--- config.mk ---
export PLATFORM = asap7
export DESIGN_NAME = mdu_sequencer
export DESIGN_NICKNAME = d
export VERILOG_FILES = /design/src/rtl/mdu_sequencer.sv
export SDC_FILE = /design/constraint.sdc
export NUM_CORES = 1
export LEC_CHECK = 0
export BUFFER_PORTS_ARGS = -buffer_cell BUFx2_ASAP7_75t_R
export CORE_MARGIN = 1
export CORE_UTILIZATION = 57
export CORNER = WC
export DETAILED_ROUTE_END_ITERATION = 8
export PLACE_DENSITY = 0.88
export SLEW_MARGIN = 40
export SYNTH_ARGS = -nofsm -noshare
export SYNTH_HDL_FRONTEND = slang
export SYNTH_SLANG_ARGS = --single-unit
export TNS_END_PERCENT = 10
--- constraint.sdc ---
# times in ps, capacitances in fF
create_clock -name clk -period 2270 [get_ports clk]
set_input_delay 340.5 -clock clk [delete_from_list [all_inputs] [get_ports clk]]
set_output_delay 340.5 -clock clk [all_outputs]
set_load 2 [all_outputs]
--- src/rtl/mdu_sequencer.sv ---
// Iterative multiply/divide unit owning HI/LO: one 33-bit adder per step, DATA_W steps,
// then a single sign-fix cycle that writes HI/LO and pulses done.
module mdu_sequencer #(
    parameter int DATA_W = 32
) (
    input  logic              clk,
    input  logic              rst,
    input  logic              start,
    input  logic [2:0]        op,
    input  logic [DATA_W-1:0] SrcA,
    input  logic [DATA_W-1:0] SrcB,
    input  logic              rd_hilo,
    input  logic              flush,
    output logic              busy,
    output logic              stall,
    output logic              done,
    output logic [DATA_W-1:0] HI,
    output logic [DATA_W-1:0] LO
);

    typedef enum logic [1:0] {IDLE, RUN, FIX} state_t;
    localparam int CNT_W = $clog2(DATA_W);

    state_t              state, state_nxt;
    logic [CNT_W-1:0]    cnt;
    logic [2*DATA_W-1:0] acc;      // mul: {partial, multiplier}; div: {remainder, dividend/quotient}
    logic [DATA_W-1:0]   opb;      // multiplicand or divisor magnitude
    logic                is_div, neg_q, neg_r;
    logic [DATA_W-1:0]   hi_q, lo_q;
    logic                done_q;

    logic              launch, sgn_a, sgn_b;
    logic [DATA_W-1:0] mag_a, mag_b;
    logic [DATA_W:0]   add_a, add_b, add_sum;
    logic              add_cin;
    logic [2*DATA_W-1:0] prod_fix;
    logic [DATA_W-1:0] hi_res, lo_res;

    assign launch = (state == IDLE) && start && !flush && !op[2];
    assign sgn_a  = op[0] && SrcA[DATA_W-1];
    assign sgn_b  = op[0] && SrcB[DATA_W-1];
    assign mag_a  = sgn_a ? -SrcA : SrcA;
    assign mag_b  = sgn_b ? -SrcB : SrcB;

    // The single shared adder: add-if-lsb for multiply, trial subtract for divide.
    always_comb begin
        if (is_div) begin
            add_a   = acc[2*DATA_W-1:DATA_W-1];
            add_b   = ~{1'b0, opb};
            add_cin = 1'b1;
        end else begin
            add_a   = {1'b0, acc[2*DATA_W-1:DATA_W]};
            add_b   = acc[0] ? {1'b0, opb} : '0;
            add_cin = 1'b0;
        end
        add_sum = add_a + add_b + {{DATA_W{1'b0}}, add_cin};
    end

    always_comb begin
        prod_fix = neg_q ? -acc : acc;
        if (is_div) begin
            hi_res = neg_r ? -acc[2*DATA_W-1:DATA_W] : acc[2*DATA_W-1:DATA_W];
            lo_res = neg_q ? -acc[DATA_W-1:0] : acc[DATA_W-1:0];
        end else begin
            hi_res = prod_fix[2*DATA_W-1:DATA_W];
            lo_res = prod_fix[DATA_W-1:0];
        end
    end

    // NOTE: every signal driven here gets a default first, so no path can infer a latch.
    always_comb begin
        state_nxt = state;
        unique case (state)
            IDLE:    if (launch) state_nxt = RUN;
            RUN:     if (cnt == CNT_W'(DATA_W-1)) state_nxt = FIX;
            FIX:     state_nxt = IDLE;
            default: state_nxt = IDLE;
        endcase
        if (flush) state_nxt = IDLE;
    end

    // NOTE: non-blocking assignments so every register samples pre-edge values.
    always_ff @(posedge clk) begin
        if (rst) begin
            state  <= IDLE;
            cnt    <= '0;
            done_q <= 1'b0;
            hi_q   <= '0;
            lo_q   <= '0;
        end else begin
            state  <= state_nxt;
            done_q <= (state == FIX) && !flush;
            unique case (state)
                IDLE: begin
                    if (launch) begin
                        cnt    <= '0;
                        is_div <= op[1];
                        acc    <= {{DATA_W{1'b0}}, op[1] ? mag_a : mag_b};
                        opb    <= op[1] ? mag_b : mag_a;
                        // Divide by zero keeps the quotient all ones regardless of sign.
                        neg_q  <= (sgn_a ^ sgn_b) && (!op[1] || (SrcB != '0));
                        neg_r  <= sgn_a;
                    end else if (start && !flush && op == 3'b100) begin
                        hi_q <= SrcA;
                    end else if (start && !flush && op == 3'b101) begin
                        lo_q <= SrcA;
                    end
                end
                RUN: begin
                    cnt <= cnt + 1'b1;
                    if (is_div) begin
                        if (add_sum[DATA_W]) acc <= {acc[2*DATA_W-2:0], 1'b0};
                        else acc <= {add_sum[DATA_W-1:0], acc[DATA_W-2:0], 1'b1};
                    end else begin
                        acc <= {add_sum, acc[DATA_W-1:1]};
                    end
                end
                FIX: begin
                    if (!flush) begin
                        hi_q <= hi_res;
                        lo_q <= lo_res;
                    end
                end
                default: ;
            endcase
        end
    end

    assign busy  = (state != IDLE);
    assign stall = busy && (start || rd_hilo);
    assign done  = done_q;
    assign HI    = hi_q;
    assign LO    = lo_q;

endmodule
# Yosys cells after proc, flatten, opt, wreduce, memory -nomap -nowiden
# Cells that the tools add are included.
[totals] mem_bits_ro=0 reg_bits=171 wordCells=92 mem_count=0 latch_bits=0 ramBits=0
[classes] bitwise=3 n_mul=0 n_reduce_logical=28 add_sub_neg=8 div=0 shifts=0 eq_ne=12 magnitude_cmp=0 mux=31
[ops] cell="two-way mux 32 bit" n=16
[ops] cell="two-way mux 64 bit" n=4
[ops] cell="negator 32 bit" n=4
[ops] cell="one-hot mux 32 bit (2 select lines)" n=2
[ops] cell="one-hot mux 64 bit (2 select lines)" n=1
[ops] cell="two-way mux 33 bit" n=2
[ops] cell="negator 64 bit" n=1
[ops] cell="adder 33 x 1 -> 33 bit" n=1
[ops] cell="adder 33 bit" n=1
[ops] cell="inverter 32 -> 33 bit" n=1
[ops] cell="nonzero test 32 bit" n=1
[ops] cell="logical AND 1 bit" n=11
[ops] cell="!= test 2 bit (second input constant)" n=5
[ops] cell="one-hot mux 5 bit (2 select lines)" n=1
[ops] cell="== test 3 bit (second input constant)" n=2
[ops] cell="AND reduction 3 bit" n=2
[ops] cell="nonzero test 2 bit" n=3
[ops] cell="adder 5 x 1 -> 5 bit (second input constant)" n=1
[ops] cell="== test 5 bit (second input constant)" n=1
[ops] cell="two-way mux 5 bit" n=1
[ops] cell="AND reduction 5 bit" n=1
[ops] cell="two-way mux 2 bit" n=2
[ops] cell="!= test 2 x 1 -> 1 bit (second input constant)" n=2
[ops] cell="one-hot mux 2 bit (2 select lines)" n=1
[ops] cell="other kinds (11)" n=15

# Longest topological paths before layout
# Gate-level depths: netlist (run 1).
[logic_depth] depth_word=7 mapped_depth=24 ltp_nobuf=16

# Worst setup path after synthesis (run 1)
# Ideal clock, no wire load.
[synth_path] kind="reg-to-reg" start="register is_div" end="register acc[61]" setup_ps=27.6 required_ps=2242.4 synth_period_minus_slack_ps=1140.0 path_stages_with_launch=24 setup_slack_ps=1130.0 arrival_ps=1112.4 cell_sequence="DFFHQNx1 > BUFx2 > INVx1 > BUFx2 > BUFx2 > BUFx2 > BUFx2 > BUFx2 > BUFx2 > BUFx2 > AO21x1 > FAx1 > AND2x2 > OR4x1 > OA211x2 > AOI211x1 > AO211x2 > NAND2x1 > OA21x2 > OA211x2 > XNOR2x2 > AO211x2 > AO32x1 > BUFx2"
[synth_lines] element="from (decl)" line="28" rtl="logic is_div, neg_q, neg_r;"
[synth_lines] element="from (signal assigned)" line="97" rtl="is_div <= op[1];"
[synth_lines] element="two-way mux 1 bit *" line="47" rtl="if (is_div) begin"
[synth_lines] element="named net add_cin" line="35" rtl="logic add_cin;"
[synth_lines] element="adder 33 x 1 -> 33 bit *" line="56" rtl="add_sum = add_a + add_b + {{DATA_W{1'b0}}, add_cin};"
[synth_lines] element="two-way mux 64 bit" line="112" rtl="if (add_sum[DATA_W]) acc <= {acc[2*DATA_W-2:0], 1'b0};"
[synth_lines] element="two-way mux 64 bit *" line="111" rtl="if (is_div) begin"
[synth_lines] element="one-hot mux 64 bit (2 select lines) *" line="93" rtl="unique case (state)"
[synth_lines] element="to (signal assigned)" line="112"
[synth_lines] element="to (signal assigned)" line="113" rtl="else acc <= {add_sum[DATA_W-1:0], acc[DATA_W-2:0], 1'b1};"
[synth_lines] element="to (signal assigned)" line="115" rtl="acc <= {add_sum, acc[DATA_W-1:1]};"
[synth_lines] element="to (decl)" line="26" rtl="logic [2*DATA_W-1:0] acc;"
# The timed path passes the listed nets; every way through them passes the cells marked *.
# A chain may end at the register's enable or synchronous reset.

# Worst setup path in the final report (run 1)
[layout_path] start="register is_div" end="register acc[53]"
[layout_between] elab_chain_cells=6
[layout_rtl] element="two-way mux 33 bit" line="47"
[layout_rtl] element="adder 33 bit" line="56"
[layout_rtl] element="adder 33 x 1 -> 33 bit" line="56"
[layout_rtl] element="two-way mux 64 bit" line="112"
[layout_rtl] element="two-way mux 64 bit *" line="111"
[layout_rtl] element="one-hot mux 64 bit (2 select lines) *" line="93"
# Every way passes the cells marked *; elsewhere a longest branch is shown, timed or not.

==> impl_metrics.ini, run 1 <==
[final_layout]
seqCellArea_um2 = 49.92
multiInputGateArea_um2 = 178.4
stdcell_count = 2385
syn_to_final_growth_pct = 4.110
nFillCells = 2065
layout-drive-gt1-share_pct = 41.19
final_nets = 2292
diodes = 0

[route]
firstDrtPassIters = 6
antenna_left = 0
wl_per_cell_um = 2.948
vias_per_cell = 9.278
totalWireLength_um = 7031
vias = 22130
detail_route.iter0.violations = 801
drc = 0

[logic_synthesis]
synthSimpleGateAreaFrac_pct = 24.50
synth.most_common_cell = BUFx2
yosys_warnings = 1
syn_area_um2 = 254.7
synth_nets = 2329
ys_seq_area_share_pct = 19.58
synth_compound_area_share_pct = 33.86
synth_comb_area_leader = compound AO/OA/AOI/OAI gates
yosysTopAreaCellShare_pct = 19.58
yosys.area_share.xor_xnor_pct = 10.39
synthFlopType = DFFHQNx1
synth_common_cells = 244 x BUFx2, 242 x AO21x1, 194 x INVx1, 171 x DFFHQNx1, 154 x OA21x2
synth.area.top_cells = DFFHQNx1 20%, XNOR2x2 8.4%, AO21x1 8.3%, BUFx2 7.0%, OA211x2 6.5%
ys_types = 38
syn_area_per_cell_um2 = 0.1130
synth_seq_cells = 171
async_flop_share_pct = 0
synth.largest_area_cell = DFFHQNx1
synthAdderAreaFrac_pct = 1.294
synthCells = 2255

[floorplanning]
die_h_um = 23.14
die_x_um = 23.14
row_count = 77
core_um2 = 437.8
fp.dieArea_um2 = 535.4
ios = 139
start_util_pct = 58.18

[job]
drv_cap = 0

[global_route]
grt_pass1_wl_um = 10310
overflow = 0
first_global_vias = 18590
grtUsageTotal_pct = 15.21
grt_max_degree = 66

[sta]
min_period_over_period_pct = 49.04
tns_ps = 0
worst_slack_ps = 1157
final_hold_viol_count = 0
rsz0062_at_grt = false
fmax_ghz = 0.8983
finalSetupViolCount = 0
worst_clock_skew_ps = 11.70
slew_violations = 0
slew_headroom_pct = 37.97
period_needed_ps = 1113
tightestPinTransition_ps = 198.5

[clock_tree]
cts_resized = 0
root_buffer = BUFx4
cts_tree = done
ctsLongestPathBuffers = 2
clkSinkCount = 171
clk_transition_reported_paths_ps = 28
h-tree-depth = 4
postCtsHoldBufs = 0
postCtsSetupBuffers = 0
cts_made_buffers = 17
clk_latency_ps = 135

[critical_path]
end_kind = register
path_cells = BUFx4 > BUFx12f > BUFx16f > BUFx3 > BUFx10 > AND2x2 > AO32x1 > AO21x1 > AO21x1 > OR2x2 > OA21x2 > OR2x2 > AOI22x1 > AND3x1 > AOI221x1 > AO22x1
critPathBufInv = 5
r2r_slack_ps = 1157
path_class = register to register
slowest_stage = DFFHQNx3
cp.required_ps = 2394
critPathArrivalTime_ps = 1238
crit_family = compound AO/OA/AOI/OAI gates
slowest_delay_ps = 168
startpoint_type = register
cp_max_fo = 28

[placement]
place_ws_ps = 1164
gp_congestion = 0.6712
place_inst = 2341
port_buffers = 138
dp_hpwl_um = 5440

[power]
irDropWorstVdd_v = 0.0007009
leakagePower_nw = 3320
power_density_mw_per_mm2 = 1586

[status]
status = finished clean

[hold_path]
hold_class = register to register
-- placed cells by master, fill, tap and decap left out, drive strengths merged, types with 4 or more instances in the layout --
cell       n
XNOR2    133
NAND3      4
AOI211    24
OA21     154
AO211      6
OA211    142
OA31       8
AOI21     32
OR5        7
NOR2      70
OA22       6
OR3      124
AND2     119
AO32      44
AOI22      9
MAJ       22
BUF      210
NAND2    145
OAI21     39
OR4       24
CKINVDC    6
AO22       5
OR2       54
AOI221     5
INV      200
DFFHQN   171
AO221     28
AND5      13
AO21     242
AND3      89
OAI22      6
XOR2      32
AND4      40
AO31      12
-- stage by stage --
step	util, %	power, mW	instance area (um^2)	hold WS, ps
after floorplan	-	0.3217	254.7	81.62
after global placement	57.83	0.3423	253.2	85.87
after detailed placement	58.55	0.3485	256.3	86.32
after CTS	60.06	0.4108	263.0	86.87
after global routing	60.57	0.4285	265.2	88.65
final	60.57	0.4207	265.2	86.23
-- final cells by class --
type	count	share of cell area, %
Inverter	194	3.233
Multi-Input combinational cell	1644	67.28
Sequential cell	171	18.83
Clock buffer	20	1.490
Timing Repair Buffer	190	6.477
Tap cell	154	1.693
Clock inverter	12	1.006
-- power breakdown --
| group | internal, mW | switching, mW | leakage (nW) | total [mW] |
|---|---|---|---|---|
| Sequential | 0.0891 | 0.0256 | 478 | 0.115 |
| Combinational | 0.124 | 0.114 | 2730 | 0.241 |
| Clock | 0.0319 | 0.0321 | 108 | 0.0642 |
-- layer usage --
layer	wire [um]	vias to the layer above	track usage, %
M7	0	-	0
M1	-	7828	-
M6	13	0	0
M5	184	8	3.106
M2	2123	11680	33.84
M3	3342	2371	30.34
M4	1367	247	6.860
-- kinds of logic (layout without fill, tap and decap cells) --
logic type | count (synthesis) | count (layout)
xor gates and xnor gates | 165 | 165
adders and majority gates | 24 | 24
buffers and inverters | 440 | 416
DFF | 171 | 171
and+or+nand+nor | 691 | 691
AOI/OAI and AO/OA | 764 | 764
-- flip-flops by register name (all words and copies together) (netlist names), 2 cells and up --
name and count:
state 2, cnt 5, acc 64, HI 32, opb 32, LO 32
-- worst paths after layout --
kind | startpoint | end | depth (start not counted)
setup reg to reg | is_div$_DFFE_PP_ | acc[53]$_SDFFCE_PN0P_ | 16
setup / recovery | is_div$_DFFE_PP_ | acc[53]$_SDFFCE_PN0P_ | 16
hold / removal | HI[7]$_SDFFE_PP0P_ | HI[7]$_SDFFE_PP0P_ | 1
hold reg to reg | HI[7]$_SDFFE_PP0P_ | HI[7]$_SDFFE_PP0P_ | 1
-- worst register-to-register path, stage by stage (launching register included) --
cell	delay, ps
DFFHQNx3	168
BUFx4	83
BUFx12f	38
BUFx16f	55
BUFx3	60
BUFx10	52
AND2x2	73
AO32x1	72
AO21x1	51
AO21x1	43
OR2x2	40
OA21x2	42
OR2x2	43
AOI22x1	46
AND3x1	129
AOI221x1	56
AO22x1	51
No activity file was read; power rests on OpenSTA's default activity.
==> run 2: changes to the inputs <==
--- a/config.mk
+++ b/config.mk
@@ -5,6 +5,7 @@
 export SDC_FILE = /design/constraint.sdc
 export NUM_CORES = 1
 export LEC_CHECK = 0
+export ABC_AREA = 1
 export BUFFER_PORTS_ARGS = -buffer_cell BUFx2_ASAP7_75t_R
 export CORE_MARGIN = 1
 export CORE_UTILIZATION = 57
==> constraint.sdc (replaced) <==
# times in ps, capacitances in fF
create_clock -name clk -period 1080 [get_ports clk]
set_input_delay 162 -clock clk [delete_from_list [all_inputs] [get_ports clk]]
set_output_delay 162 -clock clk [all_outputs]
set_load 2 [all_outputs]
==> run 2 against run 1 <==
First-iteration DRC count fell by 32%. Setup slack got worse by 1100 ps. Combinational power rose to 2.7 times the previous value. Clock-buffer cell count rose by 1. Via count rose by 2.2%. Sequential cell count did not move. Fmax rose by 12%.
==> impl_metrics.ini, run 2 <==
[final_layout]
regMostFlops = acc
layout-drive-gt1-share_pct = 25.30
layout_commonest_cell = INVx1
largest_reg_flops = 64
fin_util_pct = 61.48
diodes = 0
final_nets = 2634
most-common-layout-cells = 313 x INVx1, 284 x NAND2x1, 261 x AO21x1
nFillCells = 2178
fin_area_um2 = 289.7
syn_to_final_growth_pct = 6.496

[critical_path]
cp.required_ps = 1186
end_kind = register
reg2reg_depth = 19
critPathArrivalTime_ps = 1102
startpoint_type = register
path_class = register to register
cp_max_fo = 25

[sta]
hold_slack_ps = 77.81
final_hold_viol_count = 0
tns_ps = 0
slew_violations = 0
fmax_ghz = 1.004
tightestPinTransition_ps = 190.7
worst_clock_skew_ps = 10.84
period_needed_ps = 996.1
min_period_over_period_pct = 92.23
slew_headroom_pct = 40.41
finalSetupViolCount = 0
rsz0062_at_grt = false

[route]
vias = 22610
totalWireLength_um = 7366
detail_route.iter0.violations = 542
wl_per_cell_um = 2.695
drc = 0
vias_per_cell = 8.273
firstDrtPassIters = 4
antenna_left = 0

[power]
p_int_uw = 567.9
pwr-share-seq_pct = 23.4
leakagePower_nw = 3535
power_frac_comb_pct = 60.0
power_switching_share_pct = 47.77
irDropWorstVdd_v = 0.002142
power_density_mw_per_mm2 = 3776
p_clk_share_pct = 16.6
switching_power_uw = 522.7
power_mw = 1.094

[global_route]
overflow = 0
grtUsageTotal_pct = 15.38
grt_max_degree = 53
first_global_vias = 20220
grt_pass1_wl_um = 10940

[placement]
port_buffers = 138
placed_area_um2 = 278.9
gp_congestion = 0.6638
dp_hpwl_um = 5987

[clock_tree]
cts_made_buffers = 17
ctsLongestPathBuffers = 2
root_buffer = BUFx8
clk_transition_reported_paths_ps = 22
cts_resized = 0
cts_tree = done
postCtsHoldBufs = 0
clk_latency_ps = 120
clkSinkCount = 171
h-tree-depth = 4
postCtsSetupBuffers = 0

[floorplanning]
row_count = 80
die_h_um = 23.85
fp.dieArea_um2 = 568.6
ios = 139
core_um2 = 471.2
start_util_pct = 57.73
die_x_um = 23.85

[logic_synthesis]
synth.area.top_cells = DFFHQNx1 18%, OAI21x1 9.8%, NAND2x1 9.1%, AOI21x1 8.6%, AO21x1 8.4%
async_flop_share_pct = 0
synthFlopType = DFFHQNx1
yosys_warnings = 1
syn_area_per_cell_um2 = 0.1084
synth_common_cells = 321 x INVx1, 284 x NAND2x1, 261 x AO21x1, 238 x NOR2x1, 229 x OAI21x1
yosysTopAreaCellShare_pct = 18.33
synth.most_common_cell = INVx1
synth_nets = 2583
synthCells = 2509
ys_types = 43
synth_seq_cells = 171
syn_area_um2 = 272.0
ys_seq_area_share_pct = 18.33
synth.largest_area_cell = DFFHQNx1

[job]
drv_cap = 0

[hold_path]
hold_depth = 1
hold_class = register to register

[status]
status = finished clean
[run 2: cell types whose count changed in the layout (fill, tap and decap cells not counted), sizes merged, moves of 41 or more]
cell,delta
AO32,-41
NOR2,+179
XOR2,+66
INV,+133
OR3,-85
NAND2,+156
OAI21,+190
OA211,-130
XNOR2,-116
AOI21,+168
[run 2: metal layers]
metal	vias up	routed length, um	part of all wire [%]	global-route usage, %
M4	230	1108	15	5.053
M5	13	317	4.3	4.521
M6	11	2	0.027	0
M7	-	4	0.054	0
M1	8368	-	-	-
M2	12010	2165	29	32.32
M3	1982	3767	51	32.74
[run 2: metrics by stage]
stage	std cells	setup WS [ps]
6_report	2733	83.87
5_1_grt	2733	48.93
4_1_cts	2725	87.60
3_5_place_dp	2693	96.87
3_3_place_gp	2685	112.8
2_1_floorplan	2509	67.70
[run 2: cell families after synthesis]
kind of cell | count (synthesis) | share of synthesized area, %
AO/OA/AOI/OAI | 885 | 35.66
AND/OR/NAND/NOR | 861 | 29.26
buffers and inverters | 475 | 9.824
flip-flops | 171 | 18.33
XOR/XNOR | 115 | 6.780
adder cells (fa/ha/maj) | 2 | 0.1501
[run 2: layout make-up]
| class | instances | area (um^2) | area share, % |
|---|---|---|---|
| Sequential cell | 171 | 49.92 | 17.23 |
| Clock inverter | 11 | 2.697 | 0.9310 |
| Clock buffer | 21 | 6.503 | 2.244 |
| Multi-Input combinational cell | 1863 | 195.5 | 67.47 |
| Tap cell | 160 | 4.666 | 1.610 |
| Timing Repair Buffer | 178 | 15.66 | 5.405 |
| Inverter | 329 | 14.81 | 5.113 |
[run 2: path summary, 6_finish.rpt]
kind / from / endpoint / slack [ps]
setup / recovery: is_div$_DFFE_PP_ / acc[37]$_SDFFCE_PN0P_ / 84
hold / removal: opb[30]$_DFFE_PP_ / opb[30]$_DFFE_PP_ / 78
setup reg to reg: is_div$_DFFE_PP_ / acc[37]$_SDFFCE_PN0P_ / 84
hold reg to reg: opb[30]$_DFFE_PP_ / opb[30]$_DFFE_PP_ / 78
[run 2: power by group through the flow]
stage	clock network, mW	logic, mW	registers, mW
3_5_place_dp	0	0.642	0.258
2_1_floorplan	0	0.592	0.230
6_report	0.182	0.657	0.255
3_3_place_gp	0	0.629	0.257
5_1_grt	0.186	0.678	0.257
4_1_cts	0.180	0.645	0.254
[run 2: critical path, stage by stage (launching register included)]
cell	delay [ps]
DFFHQNx3	159
INVx5	71
NAND2x1	35
OA21x2	39
FAx1	67
INVx1	51
FAx1	58
INVx1	50
NAND3x1	41
OAI21x1	30
NAND2x1	26
AOI21x1	30
OAI21x1	50
NAND3x2	25
NAND2x2	70
NAND2x2	38
BUFx6f	45
BUFx6f	38
AOI21x1	23
OAI21x1	19
==> run 3: changes to the inputs <==
--- a/config.mk
+++ b/config.mk
@@ -8,10 +8,11 @@
 export ABC_AREA = 1
 export BUFFER_PORTS_ARGS = -buffer_cell BUFx2_ASAP7_75t_R
 export CORE_MARGIN = 1
-export CORE_UTILIZATION = 57
+export CORE_UTILIZATION = 40
 export CORNER = WC
 export DETAILED_ROUTE_END_ITERATION = 8
-export PLACE_DENSITY = 0.88
+export MAX_ROUTING_LAYER = M5
+export PLACE_DENSITY = 0.69
 export SLEW_MARGIN = 40
 export SYNTH_ARGS = -nofsm -noshare
 export SYNTH_HDL_FRONTEND = slang
==> run 3 against run 2 <==
Cell count rose by 2.9%. Wire length is 3.6% higher. Largest power group unchanged. Fmax rose by 4.1%. Highest routed layer is now M5. Critical endpoint is now acc[36]$_SDFFCE_PN0P_.
==> impl_metrics.ini, run 3 (synthesis results as in run 2) <==
[critical_path]
end_kind = register
cp_max_fo = 25
critPathArrivalTime_ps = 1060
slowest_delay_ps = 141
path_cells = INVx5 > NAND2x1 > OA21x2 > FAx1 > INVx1 > FAx1 > INVx1 > NAND3x1 > OAI21x1 > NAND2x1 > AOI21x1 > OAI21x1 > NAND3x2 > NAND2x2 > NAND2x2 > BUFx6f > BUFx6f > AOI21x1 > OAI21x1
cp.required_ps = 1183
path_class = register to register
startpoint_type = register
cpMostUsedCell = OAI21x1
slowest_stage = DFFHQNx3

[clock_tree]
cts_resized = 0
cts_tree = done
clk_transition_reported_paths_ps = 23
postCtsSetupBuffers = 0
ctsLongestPathBuffers = 2
cts_made_buffers = 17
clkSinkCount = 171
postCtsHoldBufs = 0
h-tree-depth = 4
clk_latency_ps = 122
root_buffer = BUFx8

[sta]
slew_violations = 0
min_period_over_period_pct = 88.64
worst_clock_skew_ps = 15.08
rsz0062_at_grt = false
worst_slack_ps = 122.7
period_needed_ps = 957.3
tns_ps = 0
finalSetupViolCount = 0
hold_slack_ps = 78.23
final_hold_viol_count = 0
fmax_ghz = 1.045
tightestPinTransition_ps = 191.1
slew_headroom_pct = 40.28

[final_layout]
diodes = 0
final_nets = 2631
most-common-layout-cells = 313 x INVx1, 284 x NAND2x1, 261 x AO21x1
fin_util_pct = 43.07
layout_commonest_cell = INVx1
regMostFlops = acc
layout-drive-gt1-share_pct = 25.18
largest_reg_flops = 64
fin_area_um2 = 290.6
stdcell_count = 2811
syn_to_final_growth_pct = 6.812

[route]
totalWireLength_um = 7632
detail_route.iter0.violations = 413
dr_wl_m4_um = 831
wirelength_m2_um = 2714
vias_per_cell = 7.784
wl_per_cell_um = 2.715
antenna_left = 0
wl_m3_um = 3851
vias = 21880
firstDrtPassIters = 4
drc = 0

[floorplanning]
row_count = 96
die_h_um = 28.08
start_util_pct = 40.32
fp.dieArea_um2 = 788.4
die_x_um = 28.08
core_um2 = 674.6
ios = 139

[power]
leakagePower_nw = 3469
p_clk_share_pct = 16.3
switching_power_uw = 525.9
p_int_uw = 559.3
irDropWorstVdd_v = 0.001639
power_switching_share_pct = 48.31
power_mw = 1.089
power_density_mw_per_mm2 = 3746
power_frac_comb_pct = 60.4
pwr-share-seq_pct = 23.4

[status]
status = finished clean

[global_route]
first_global_vias = 19870
grt_pass1_wl_um = 11280
overflow = 0
grt_max_degree = 75
grtUsageTotal_pct = 14.85

[placement]
dp_hpwl_um = 6287
port_buffers = 138
gp_congestion = 0.7236
placed_area_um2 = 280.1
place_ws_ps = 160.0
place_inst = 2773

[hold_path]
hold_class = register to register

[job]
drv_cap = 0
[run 3: changes by cell type in the layout (fill, tap and decap cells not counted), sizes merged]
cell / delta
CKINVDC: +1
BUF: -5
INV: +1
[run 3: layout make-up]
class	count	area, um^2
clock inverters	13	3.222
flip-flops and latches	171	49.91
well taps	241	7.028
inverters	329	14.84
clock buffers	19	5.861
multi-input cells	1863	195.5
repair buffers	175	14.26
fillers	3432	384.1
[run 3: worst max-delay path, delay by kind of cell (launching register included)]
family,cells,cell delay (ps)
buf+inv,5,251
flops,1,141
compound gates,6,187
simple gates,6,221
fa+ha+maj,2,127
[run 3: layer usage]
| layer | GRT usage (%) | vias up | share of wire (%) |
|---|---|---|---|
| M1 | - | 8362 | - |
| M2 | 25.34 | 11950 | 36 |
| M3 | 23.98 | 1396 | 50 |
| M4 | 3.425 | 170 | 11 |
| M5 | 2.547 | 0 | 3.1 |
| M6 | - | 0 | 0 |
| M7 | - | - | 0 |
[run 3: worst paths after layout]
kind | startpoint | endpoint | slack (ps) | depth (start not counted)
max | is_div$_DFFE_PP_ | acc[36]$_SDFFCE_PN0P_ | 123 | 19
min | opb[30]$_DFFE_PP_ | opb[30]$_DFFE_PP_ | 78 | 1
max reg2reg | is_div$_DFFE_PP_ | acc[36]$_SDFFCE_PN0P_ | 123 | 19
min reg2reg | opb[30]$_DFFE_PP_ | opb[30]$_DFFE_PP_ | 78 | 1
[run 3: power groups by stage]
stage,clock [mW],combinational [mW],sequential [mW]
finish,0.177,0.657,0.254
global route,0.182,0.683,0.256
CTS,0.177,0.649,0.253
detailed placement,0,0.648,0.258
global placement,0,0.639,0.257
floorplan,0,0.592,0.230
